--- config.mk ---
export PLATFORM = ihp-sg13g2
export DESIGN_NAME = shift_buffer_arbiter
export DESIGN_NICKNAME = d
export VERILOG_FILES = /design/src/rtl/shift_buffer_arbiter.sv
export SDC_FILE = /design/constraint.sdc
export NUM_CORES = 1
export LEC_CHECK = 0
export BUFFER_PORTS_ARGS = -buffer_cell sg13g2_buf_2
export CELL_PAD_IN_SITES_DETAIL_PLACEMENT = 0
export CELL_PAD_IN_SITES_GLOBAL_PLACEMENT = 1
export CORE_MARGIN = 22
export CORE_UTILIZATION = 37
export DETAILED_ROUTE_END_ITERATION = 6
export PLACE_DENSITY = 0.9
export SYNTH_ARGS = -nofsm -noshare
export SYNTH_HDL_FRONTEND = slang
export SYNTH_SLANG_ARGS = --single-unit
--- constraint.sdc ---
create_clock -name clk_data -period 1.1 [get_ports clk_data]
set_input_delay 0.165 -clock clk_data [delete_from_list [all_inputs] [get_ports clk_data]]
set_output_delay 0.165 -clock clk_data [all_outputs]
set_load 0.01 [all_outputs]
--- src/rtl/shift_buffer_arbiter.sv ---
// shift_buffer_arbiter: grants the shared shift-buffer input to one requester
// for a whole BURST_LEN-word frame, waits for the buffer's frame-complete
// pulse, tags the frame with its source, then re-arbitrates round-robin.
module shift_buffer_arbiter #(
  parameter int N_REQ     = 4,
  parameter int DATA_W    = 32,
  parameter int BURST_LEN = 8,
  parameter int TIMEOUT   = 16
) (
  input  logic                      clk_data,
  input  logic                      rst,
  input  logic [N_REQ-1:0]          req_valid_i,
  input  logic [N_REQ*DATA_W-1:0]   req_data_i,
  output logic [N_REQ-1:0]          req_ready_o,
  output logic [DATA_W-1:0]         buf_data_o,
  output logic                      buf_wr_en_o,
  input  logic                      buf_valid_i,
  output logic [$clog2(N_REQ)-1:0]  frame_src_o,
  output logic                      frame_done_o,
  output logic                      busy_o,
  output logic                      timeout_err_o,
  input  logic                      err_clr_i
);

  localparam int SRC_W = $clog2(N_REQ);
  localparam int CNT_W = (BURST_LEN > 1) ? $clog2(BURST_LEN) : 1;
  localparam int TMR_W = $clog2(TIMEOUT + 1);

  typedef enum logic [1:0] {
    IDLE  = 2'd0,
    BURST = 2'd1,
    WAIT  = 2'd2
  } state_t;

  state_t             state_r;
  logic [SRC_W-1:0]   grant_r;
  logic [SRC_W-1:0]   last_grant_r;
  logic [CNT_W-1:0]   word_cnt_r;
  logic [TMR_W-1:0]   timer_r;

  logic [SRC_W-1:0]   pick_s;
  logic               found_s;
  logic               xfer_s;
  logic [DATA_W-1:0]  sel_data_s;

  // Round-robin search: first valid requester after last_grant, wrapping.
  always_comb begin
    pick_s  = last_grant_r;
    found_s = 1'b0;
    for (int k = 1; k <= N_REQ; k++) begin
      if (!found_s && req_valid_i[(int'(last_grant_r) + k) % N_REQ]) begin
        pick_s  = SRC_W'((int'(last_grant_r) + k) % N_REQ);
        found_s = 1'b1;
      end else begin
        pick_s  = pick_s;
      end
    end
  end

  // Only the granted requester is readied, and only while bursting.
  always_comb begin
    req_ready_o = '0;
    if (state_r == BURST) begin
      req_ready_o[grant_r] = 1'b1;
    end else begin
      req_ready_o = '0;
    end
  end

  assign xfer_s     = |(req_valid_i & req_ready_o);
  assign sel_data_s = req_data_i[int'(grant_r) * DATA_W +: DATA_W];
  assign busy_o     = (state_r != IDLE);

  // Arbitration FSM with all buffer-side and status outputs registered.
  always_ff @(posedge clk_data) begin
    if (rst) begin
      state_r       <= IDLE;
      grant_r       <= '0;
      last_grant_r  <= SRC_W'(N_REQ - 1);
      word_cnt_r    <= '0;
      timer_r       <= '0;
      buf_data_o    <= '0;
      buf_wr_en_o   <= 1'b0;
      frame_src_o   <= '0;
      frame_done_o  <= 1'b0;
      timeout_err_o <= 1'b0;
    end else begin
      buf_wr_en_o  <= 1'b0;
      frame_done_o <= 1'b0;
      // A clear is overridden below if a timeout fires on the same edge.
      if (err_clr_i) begin
        timeout_err_o <= 1'b0;
      end else begin
        timeout_err_o <= timeout_err_o;
      end
      case (state_r)
        IDLE: begin
          if (found_s) begin
            grant_r    <= pick_s;
            word_cnt_r <= '0;
            state_r    <= BURST;
          end else begin
            state_r    <= IDLE;
          end
        end
        BURST: begin
          if (xfer_s) begin
            buf_data_o  <= sel_data_s;
            buf_wr_en_o <= 1'b1;
            if (word_cnt_r == CNT_W'(BURST_LEN - 1)) begin
              word_cnt_r <= '0;
              timer_r    <= '0;
              state_r    <= WAIT;
            end else begin
              word_cnt_r <= word_cnt_r + CNT_W'(1);
            end
          end else begin
            buf_wr_en_o <= 1'b0;
          end
        end
        WAIT: begin
          // A frame pulse on the expiry cycle still counts as a good frame.
          if (buf_valid_i) begin
            frame_src_o  <= grant_r;
            frame_done_o <= 1'b1;
            last_grant_r <= grant_r;
            state_r      <= IDLE;
          end else if (timer_r == TMR_W'(TIMEOUT - 1)) begin
            timeout_err_o <= 1'b1;
            last_grant_r  <= grant_r;
            state_r       <= IDLE;
          end else begin
            timer_r <= timer_r + TMR_W'(1);
          end
        end
        default: begin
          state_r <= IDLE;
        end
      endcase
    end
  end

endmodule

# [Word level (Yosys, flattened, before mapping)]
# Cells that the tools add are included.
[totals] ff_bits=51 input_bits=136 word_cells=112
[op_classes] addsub=6 magnitude_cmp=6 n_eq_ne=10 n_shift=1 mux=46 bitwise=7 reduce_logical=26
[op_table] operator="$shiftx 128x8->32" count=1
[op_table] operator="$mux 1" count=20
[op_table] operator="$mux 2" count=10
[op_table] operator="$mux 5" count=4
[op_table] operator="$lt 3x4->1 const B" count=4
[op_table] operator="$reduce_or 2->1" count=6
[op_table] operator="$pmux 5 s2" count=1
[op_table] operator="$mux 3" count=3
[op_table] operator="$bmux 1 s2" count=4
[op_table] operator="$ne 2x2->1 const B" count=4
[op_table] operator="$reduce_and 2->1" count=4
[op_table] operator="$reduce_bool 2->1" count=4
[op_table] operator="$pmux 2 s3" count=1
[op_table] operator="$pmux 3 s2" count=1
[op_table] operator="$reduce_and 3->1" count=2
[op_table] operator="$add 5x1->5 const B" count=1
[op_table] operator="$eq 5x4->1 const B" count=1
[op_table] operator="$reduce_and 5->1" count=1
[op_table] operator="$add 2x1->2 const B" count=2
[op_table] operator="$add 2x2->2 const B" count=2
[op_table] operator="$and 1x1->1 const A" count=4
[op_table] operator="$and 4x4->4" count=1
[op_table] operator="$logic_and 1x1->1" count=4
[op_table] operator="$mux 4" count=1
[op_table] operator="other kinds (13)" count=16

# [Longest topological paths before layout]
# Gate-level depths: netlist (run 1).
[logic_depth] depth_word=18 mapped_depth=7 ltp_nobuf=4

# [Least setup slack after synthesis (run 1)]
# Ideal clock, no wire load.
[synth_timing] path_type="reg-to-reg" from="reg state_r[0]" to="reg word_cnt_r[2]" arrival_ns=0.877 required_time_ns=0.962 setup_slack_ns=0.084 stages_incl_launch_ff=7 cell_sequence="dfrbpq_1 nor2b_1 buf_2 nand3_1 buf_2 a21o_1 a221oi_1"
[synth_between] elab_chain_len=6 word_cells_on_any_way=10
[synth_lines] element="start: declaration" line_no="35" rtl="state_t state_r;"
[synth_lines] element="start signal: assignment" line_no="77" rtl="state_r <= IDLE;"
[synth_lines] element="start signal: assignment" line_no="101" rtl="state_r <= BURST;"
[synth_lines] element="start signal: assignment" line_no="103" rtl="state_r <= IDLE;"
[synth_lines] element="$eq 2x1->1" line_no="63, 96"
[synth_lines] element="$mux 4" line_no="63" rtl="if (state_r == BURST) begin"
[synth_lines] element="$and 4x4->4" line_no="70" rtl="assign xfer_s = |(req_valid_i & req_ready_o);"
[synth_lines] element="$reduce_or 4->1" line_no="70"
[synth_lines] element="$ne 2x2->1 (no source line)"
[synth_lines] element="$reduce_and 3->1 (no source line)"
[synth_lines] element="end signal: assignment" line_no="115" rtl="word_cnt_r <= word_cnt_r + CNT_W'(1);"
[synth_lines] element="end: declaration" line_no="38" rtl="logic [CNT_W-1:0] word_cnt_r;"
# Several ways; a longest one is shown, not always the timed one.
# A chain may end at the register's enable or synchronous reset.

# [Final worst setup path (run 1)]
# Same ends and word-level chain as after synthesis.

==> impl_results.md, run 1 <==
- Status: complete, no violations
- Yosys warnings: 1
- Hold Buf Count CTS: 0
- Initial Utilization: 37.74%
- WS Path Type: reg2reg
- Sequential area share after synthesis: 41.88%
- Num rows: 33
- Mapped Cells: 328
- WP data arrival: 1.18 ns
- Commonest non-fill, non-tap cells in the layout: buf_2, tiehi, dfrbpq_1, o21ai_1, nand3_1
- Metal3 WL: 7589 µm
- Fillers: 889
- Tap Cells: 0
- Most common cell after layout, fill and taps aside: buf_2
- TritonCTS clock tree: built
- Hold Path Sink: frame_done_o
- Largest net degree at the start of global routing: 9
- P per Cell Area: 518.8 nW/µm²
- Worst skew pair latency: 0.24 ns
- Worst reg-to-reg path cell count: 7
- # DRC: 0
- Final Hold Vio Count: 0
- I/O Pins: 178
- Vias post-DR: 3394
- Synth cell types: 26
- Cell Area, Placed: 8286 µm²
- Fin Clk Skew: 0.008163 ns
- Multi-input gate area: 3150 µm²
- Seq. cell area: 2504 µm²
- Final Wtd Congestion: 0.6272
- Synth Area per Inst: 18.19 µm²
- Drt pass-1 iters: 4
- Die ar.: 29230 µm²
- Core area: 15810 µm²
- Setup crit start: state_r[0]
- N_diodes: 0
- Max-Cap Viols: 0
- Clk pin slew, worst setup/hold paths: 0.05 ns
- Dpl ws: -0.08990 ns
- Final WL: 17530 µm
- H-tree levels: 3
- Post-synthesis cell area: 5966 µm²
- Initial antenna violation count: 0
- Final Max Slew Viols: 0
- Leak pwr: 492.2 nW
- Area delta synth->final: 48.14%
- Maximum VDD drop: 0.009824 V
- Final HPWL DP: 14590 µm
- Final #Nets: 741
- Post-route antenna net violation count: 0
- CP endpoint kind: flip-flop
- CP Data Required Time: 1.20 ns
- Rel. slew slack: 89.81%
- Number of port buffers: 177
- Die Height: 171.0 µm
- Setup crit start kind: flip-flop
- Global Route Usage Sum: 7.803%
- Die X: 171.0 µm
- Hold Crit Start: buf_valid_i
- RR Endpoint: word_cnt_r[2]
- Hold Path Class: in2reg
- Endpoints failing setup: 0
- Vias in the first global route: 3547
- CP max FO: 4
- Post-route cell area: 8838 µm²
- First-pass GRT wire length: 25320 µm
- Share of cells above drive strength 1: 40.30%
- Yosys reg bits: 51
- Minimum clock period: 1.089 ns
- Hold Crit Depth: 2
- Grt total ovfl: 0
- Root buffer cell: buf_4
- DR WL Metal4: 327 µm
- Vias per cell: 5.582
- DR WL/cell: 28.84 µm
- Initial DRC count: 216
- Clock Sinks: 51
- TritonCTS Buffers: 9
- Max-fanout violation count: 0
- Tcrit/Tclk final: 99.03%
- Top FF cell, synth: dfrbpq_1
- Reg2Reg Launch Point: state_r[0]
- Maximum root-to-sink buffer count: 2
- Peak Freq: 918.0 MHz
- R2R setup slack: 0.01 ns
- WL Metal2: 9613 µm
- RSZ-0062 raised after global routing: true
- Post-route worst setup slack: 0.01066 ns
- Actual slew at the worst max-slew pin: 0.2556 ns
## power breakdown
| group | internal (mW) | switching, mW | total (mW) |
|---|---|---|---|
| clock network | 0.316 | 0.411 | 0.727 |
| logic | 0.653 | 0.489 | 1.14 |
| registers | 2.67 | 0.0484 | 2.72 |
| total | 3.64 | 0.949 | 4.59 |
## synth_stat cells (2+ instances only)
| cell | instances | area [µm²] |
|---|---|---|
| o21ai_1 | 47 | 426.4 |
| a221oi_1 | 2 | 29.03 |
| mux4_1 | 32 | 1219 |
| and2_1 | 2 | 18.14 |
| nor3_1 | 3 | 27.22 |
| dfrbpq_1 | 51 | 2498 |
| or2_1 | 5 | 45.36 |
| nand3_1 | 42 | 381.0 |
| a21o_1 | 2 | 25.40 |
| a21oi_1 | 41 | 372.0 |
| inv_1 | 7 | 38.10 |
| nand4_1 | 5 | 54.43 |
| nand2b_1 | 8 | 72.58 |
| a22oi_1 | 5 | 54.24 |
| nor2_1 | 12 | 87.09 |
| nand2_1 | 12 | 87.09 |
| buf_1 | 13 | 94.35 |
| buf_4 | 3 | 43.55 |
| and3_1 | 3 | 38.10 |
| buf_2 | 16 | 145.2 |
| mux2_1 | 4 | 72.58 |
| nor2b_1 | 9 | 81.65 |
## how the worst max path moves through the flow
| stage | end | slack (ns) |
|---|---|---|
| 6_report | word_cnt_r[2] | 0.01 |
| 5_1_grt | req_ready_o[2] | -0.04 |
| 4_1_cts | req_ready_o[2] | -0.05 |
| 3_5_place_dp | buf_data_o[20] | -0.09 |
| 3_3_place_gp | buf_data_o[17] | -0.07 |
| 2_1_floorplan | word_cnt_r[2] | 0.08 |
## kinds of logic (layout without fill, tap and decap cells)
group | after synthesis | after routing | synth area share [%]
and+or+nand+nor | 103 | 103 | 15.36
AOI/OAI and AO/OA | 97 | 97 | 15.20
DFF | 51 | 51 | 41.88
buffers and inverters | 40 | 270 | 5.779
muxes | 36 | 36 | 21.66
other | 1 | 51 | 0.1217
## flip-flops by register name, summed over array words and instances (netlist names)
name	flops
timeout_err_o	1
last_grant_r	2
frame_src_o	2
buf_data_o	32
state_r	2
grant_r	2
frame_done_o	1
timer_r	5
buf_wr_en_o	1
word_cnt_r	3
## worst max-delay path, cell delays in order (launching register included)
cell      delay, ns
dfrbpq_1       0.19
nor2b_2        0.13
buf_2          0.11
nand3_1        0.08
buf_4          0.11
buf_2          0.09
a21o_1         0.12
a221oi_1       0.12
## routing by layer
metal / share of wire, % / vias up / global-route usage [%]
Metal5: 0.029 / - / 0
Metal4: 1.9 / 2 / 0
Metal3: 43 / 64 / 12.11
Metal2: 55 / 1518 / 20.03
Metal1: - / 1810 / -
## what timing repair did
item | in CTS | in global routing
pin swaps | 1 | 23
setup buffers | 3 | 12
setup endpoints to repair | 40 | 45
gates resized for setup | 6 | 45
## metrics by stage
stage	utilization (%)	setup TNS, ns	total power, mW	hold WS [ns]	instances
after floorplan	-	0	3.311	0.2515	378
after global placement	52.42	-1.193	3.777	0.2868	579
after detailed placement	52.42	-1.736	3.800	0.2936	579
after CTS	53.65	-0.7212	4.529	0.1353	596
after global routing	55.91	-0.5181	4.767	0.1290	608
final	55.91	0	4.585	0.1455	608
## final cells by class
| type | instances | area share, % |
|---|---|---|
| Tie cell | 51 | 4.188 |
| Timing Repair Buffer | 249 | 29.62 |
| Sequential cell | 51 | 28.33 |
| Clock buffer | 9 | 1.478 |
| Multi-Input combinational cell | 236 | 35.64 |
| Clock inverter | 5 | 0.3079 |
| Inverter | 7 | 0.4311 |
Note: power is estimated with default switching activity, not from simulation.
==> run 2, diff against run 1 <==
- CORE_UTILIZATION: 37 -> 34
- PLACE_DENSITY: 0.9 -> 0.87
- RECOVER_POWER: default -> 50
- clock period: 1.1 -> 0.95 ns (I/O delays scaled with it)
==> impl_results.md, run 2 (synthesis gave the netlist of run 1 again) <==
- Status: finished, violations left
- Failing checks: setup timing
- Commonest non-fill, non-tap cells in the layout: buf_2, buf_1, tiehi, o21ai_1, dfrbpq_1
- Top reg by flops: buf_data_o
- Die X: 176.5 µm
- Inst Count DP: 596
- Initial DRC count: 148
- Final Hold Vio Count: 0
- Vias per cell: 5.557
- First-pass GRT wire length: 25900 µm
- Hold Buf Count CTS: 0
- P per Cell Area: 595.3 nW/µm²
- Post-route cell area: 9012 µm²
- Initial antenna violation count: 0
- Actual slew at the worst max-slew pin: 0.1908 ns
- Most common cell after layout, fill and taps aside: buf_2
- Setup crit start kind: flip-flop
- Die ar.: 31140 µm²
- H-tree levels: 3
- # DRC: 0
- Slowest CP cell: nand3_1
- Clk pin slew, worst setup/hold paths: 0.05 ns
- Maximum VDD drop: 0.006614 V
- CP delay by family, top: simple AND/OR/NAND/NOR gates
- DR WL Metal4: 277 µm
- CP endpoint kind: flip-flop
- Cell Area, Placed: 8361 µm²
- Vias in the first global route: 3643
- TritonCTS Buffers: 9
- Top flop regs: buf_data_o: 32 flops, timer_r: 5 flops, word_cnt_r: 3 flops
- Area delta synth->final: 51.06%
- Worst path cell trace: nor2b_2, nand3_1, buf_1, a21oi_2, buf_8, o21ai_1
- Drt pass-1 iters: 4
- CP max FO: 6
- Hold Path Class: in2reg
- Global Route Usage Sum: 7.498%
- WP data arrival: 1.21 ns
- Final #Nets: 763
- I/O Pins: 178
- Core area: 16960 µm²
- Vias post-DR: 3501
- N_diodes: 0
- Fin Clk Skew: 0.005090 ns
- Hold Crit Start: err_clr_i
- Final HPWL DP: 14850 µm
- Final Wtd Congestion: 0.6537
- Worst skew pair latency: 0.23 ns
- Max reg flops: 32
- Maximum root-to-sink buffer count: 2
- Post-route worst setup slack: -0.1430 ns
- DR WL/cell: 28.45 µm
- Minimum hold slack: 0.1288 ns
- Root buffer cell: buf_4
- Critical Path Max Stage Delay: 0.21 ns
- Reg2Reg Launch Point: state_r[0]
- Fin util: 53.12%
- Peak Freq: 914.9 MHz
- Number of port buffers: 177
- Die Height: 176.5 µm
- Tap Cells: 0
- WS Path Type: reg2reg
- RSZ-0062 raised after global routing: true
- TritonCTS clock tree: built
- Rel. slew slack: 92.39%
- Max-fanout violation count: 0
- Final WL: 17930 µm
- Endpoints failing setup: 48
- Setup crit start: state_r[0]
- Grt total ovfl: 0
- Minimum clock period: 1.093 ns
- Clock Sinks: 51
- Largest net degree at the start of global routing: 9
- Initial Utilization: 35.17%
- Power Total: 5.365 mW
- Final Max Slew Viols: 0
- WL Metal2: 9412 µm
- Finished Layout Cells: 630
- Worst path bufs/invs: 2
- Share of cells above drive strength 1: 36.83%
- Metal3 WL: 8234 µm
- Post-route antenna net violation count: 0
- Leak pwr: 557.0 nW
- CP Data Required Time: 1.07 ns
- Num rows: 34
- Tcrit/Tclk final: 115.0%
- Max-Cap Viols: 0
-- run 2: cell count changes in the layout (fill, tap and decap cells not counted), sizes merged --
cell	before	now
buf	258	280
-- run 2: through the flow --
stage | setup WS (ns) | TNS, ns
3_5_place_dp | -0.3134 | -7.949
3_3_place_gp | -0.1387 | -4.075
2_1_floorplan | -0.05788 | -1.488
6_report | -0.1430 | -4.878
4_1_cts | -0.1201 | -4.053
5_1_grt | -0.2112 | -8.538
-- run 2: worst paths after layout --
kind                            depth (start not counted)  slack, ns        endpoint
worst max-delay path                                    6      -0.14      timer_r[4]
worst min-delay path                                    4       0.13   timeout_err_o
worst max register to register                          6      -0.14      timer_r[4]
worst min register to register                          2       0.30  buf_data_o[28]
-- run 2: cell type report --
| class | instances | area [µm²] |
|---|---|---|
| fillers | 970 | 7953 |
| multi-input cells | 236 | 3166 |
| repair buffers | 271 | 2774 |
| flip-flops and latches | 51 | 2506 |
| tie cells | 51 | 370.1 |
| clock buffers | 9 | 130.6 |
| inverters | 7 | 38.10 |
| clock inverters | 5 | 27.22 |
-- run 2: worst reg2reg max path: stages, from the launching register on --
cell      delay [ns]
dfrbpq_1        0.19
nor2b_2         0.17
nand3_1         0.21
buf_1           0.14
a21oi_2         0.10
buf_8           0.11
o21ai_1         0.06
-- run 2: where the power goes --
part           internal [mW]  switching (mW)
Combinational          0.792           0.589
Sequential              3.09          0.0584
Clock                  0.365           0.469
Total                   4.25            1.12
-- run 2: what timing repair did --
action                                 in CTS  in global routing
gates resized for setup                    43                 17
setup endpoints to repair                  49                 55
endpoints found under the hold margin       0                  0
setup buffers                              18                  5
pin swaps                                  56                 29
-- run 2: layer usage --
metal   part of all wire (%)  track usage, %  up-vias
Metal1                     -               -     1855
Metal2                    53           18.35     1580
Metal3                    46           12.32       64
Metal4                   1.5               0        2
Metal5                     0               0        -
==> run 3, diff against run 2 <==
- GPL_TIMING_DRIVEN: default -> 0
==> impl_results.md, run 3 (synthesis gave the netlist of run 1 again) <==
- Drt pass-1 iters: 4
- H-tree levels: 3
- Post-route worst setup slack: -0.1536 ns
- Num rows: 34
- Worst skew pair latency: 0.24 ns
- Tcrit/Tclk final: 116.2%
- CP endpoint kind: flip-flop
- I/O Pins: 178
- Worst path cell trace: mux2_1, nand3_1, buf_2, buf_8, buf_2, nand3_1, a221oi_1
- Global Route Usage Sum: 7.985%
- Maximum VDD drop: 0.007084 V
- Most common cell after layout, fill and taps aside: buf_2
- Peak Freq: 906.1 MHz
- Final #Nets: 766
- Failing checks: setup timing
- Top flop regs: buf_data_o: 32 flops, timer_r: 5 flops, word_cnt_r: 3 flops
- Max reg flops: 32
- Post-route cell area: 9823 µm²
- Hold Path Sink: frame_done_o
- Grt total ovfl: 0
- Leak pwr: 539.0 nW
- Maximum root-to-sink buffer count: 2
- Endpoints failing setup: 48
- RSZ-0062 raised after global routing: true
- R2R setup slack: -0.15 ns
- Minimum hold slack: 0.1166 ns
- Fin Clk Skew: 0.004998 ns
- Final WL: 18960 µm
- First-pass GRT wire length: 27480 µm
- Clock Sinks: 51
- Area delta synth->final: 64.66%
- Top reg by flops: buf_data_o
- # DRC: 0
- Reg2Reg Launch Point: grant_r[1]
- Initial antenna violation count: 0
- Vias per cell: 5.581
- Actual slew at the worst max-slew pin: 0.2668 ns
- Final Max Slew Viols: 0
- Slowest CP cell: dfrbpq_2
- Initial Utilization: 35.17%
- Final Hold Vio Count: 0
- Final Wtd Congestion: 0.6477
- Number of port buffers: 176
- DR WL/cell: 29.95 µm
- Clk pin slew, worst setup/hold paths: 0.05 ns
- WS Path Type: reg2reg
- Share of cells above drive strength 1: 38.23%
- Vias in the first global route: 3733
- N_diodes: 0
- Largest net degree at the start of global routing: 11
- TritonCTS Buffers: 9
- Max-Cap Viols: 0
- Setup tns final: -5.148 ns
- Hold Crit Depth: 2
- Status: finished, violations left
- Root buffer cell: buf_4
- Power Total: 5.674 mW
- Core area: 16960 µm²
- Minimum clock period: 1.104 ns
- Setup crit start kind: flip-flop
- Cell Area, Placed: 8174 µm²
- Max-fanout violation count: 0
- Vias post-DR: 3533
- CP Data Required Time: 1.05 ns
- Post-route antenna net violation count: 0
- Tap Cells: 0
- WP data arrival: 1.21 ns
- Die ar.: 31140 µm²
- Commonest non-fill, non-tap cells in the layout: buf_2, buf_1, tiehi, o21ai_1, dfrbpq_1
- Critical Path Max Stage Delay: 0.22 ns
- RR Endpoint: word_cnt_r[2]
- CP max FO: 6
- Final HPWL DP: 15150 µm
- Die X: 176.5 µm
- Rel. slew slack: 89.36%
- Hold Crit Start: buf_valid_i
- Initial DRC count: 122
- Hold Path Class: in2reg
- P per Cell Area: 577.7 nW/µm²
- Die Height: 176.5 µm
- TritonCTS clock tree: built
- Worst reg-to-reg path cell count: 7
run 3: cell types whose count changed in the layout (fill, tap and decap cells not counted), moves of 4 or more:
cell    change
buf_4       -4
buf_1       -8
buf_2       -8
buf_16     +21
run 3: area by class of cell:
type                    instances  area (µm²)
fillers                       882        7141
tie cells                      51       370.1
repair buffers                245        2872
plain buffers                  29       713.1
multi-input cells             236        3161
clock buffers                   9       130.6
inverters                       7       38.10
flip-flops and latches         51        2511
clock inverters                 5       27.22
run 3: per-layer routing:
layer / vias up / routed length [µm] / GRT usage (%)
Metal5: - / 20 / 0
Metal2: 1603 / 9998 / 19.42
Metal3: 61 / 8734 / 13.22
Metal1: 1867 / - / -
Metal4: 2 / 202 / 0
run 3: worst max path at each step:
stage,from,end,slack (ns)
2_1_floorplan,state_r[0],word_cnt_r[2],-0.06
3_3_place_gp,state_r[0],buf_data_o[19],-0.22
3_5_place_dp,grant_r[1],buf_data_o[20],-0.81
4_1_cts,state_r[0],buf_data_o[2],-0.17
5_1_grt,grant_r[1],buf_data_o[14],-0.23
6_report,grant_r[1],word_cnt_r[2],-0.15
run 3: power by group:
| group | total [mW] | internal (mW) | switching, mW |
|---|---|---|---|
| Clock | 0.859 | 0.366 | 0.493 |
| Combinational | 1.67 | 1.02 | 0.648 |
| Sequential | 3.14 | 3.09 | 0.0519 |
run 3: metrics by stage:
step           util (%)  instances  setup slack [ns]
3_5_place_dp      48.18        581           -0.8150
2_1_floorplan         -        378          -0.05788
3_3_place_gp      47.03        554           -0.2188
6_report          57.90        633           -0.1536
5_1_grt           57.90        633           -0.2268
4_1_cts           56.13        620           -0.1748
run 3: what timing repair did:
item	4_1_cts	5_1_grt
endpoints found under the setup margin	52	52
pin swaps	31	39
gates resized for setup	114	27
setup buffers	28	14
hold buffers	0	0
run 3: worst max-delay path: cells and delay by family, from the launching register on:
kind | cells | cell delay [ns]
buffers and inverters | 3 | 0.26
DFF | 1 | 0.22
muxes | 1 | 0.18
and+or+nand+nor | 2 | 0.16
AOI/OAI and AO/OA | 1 | 0.14
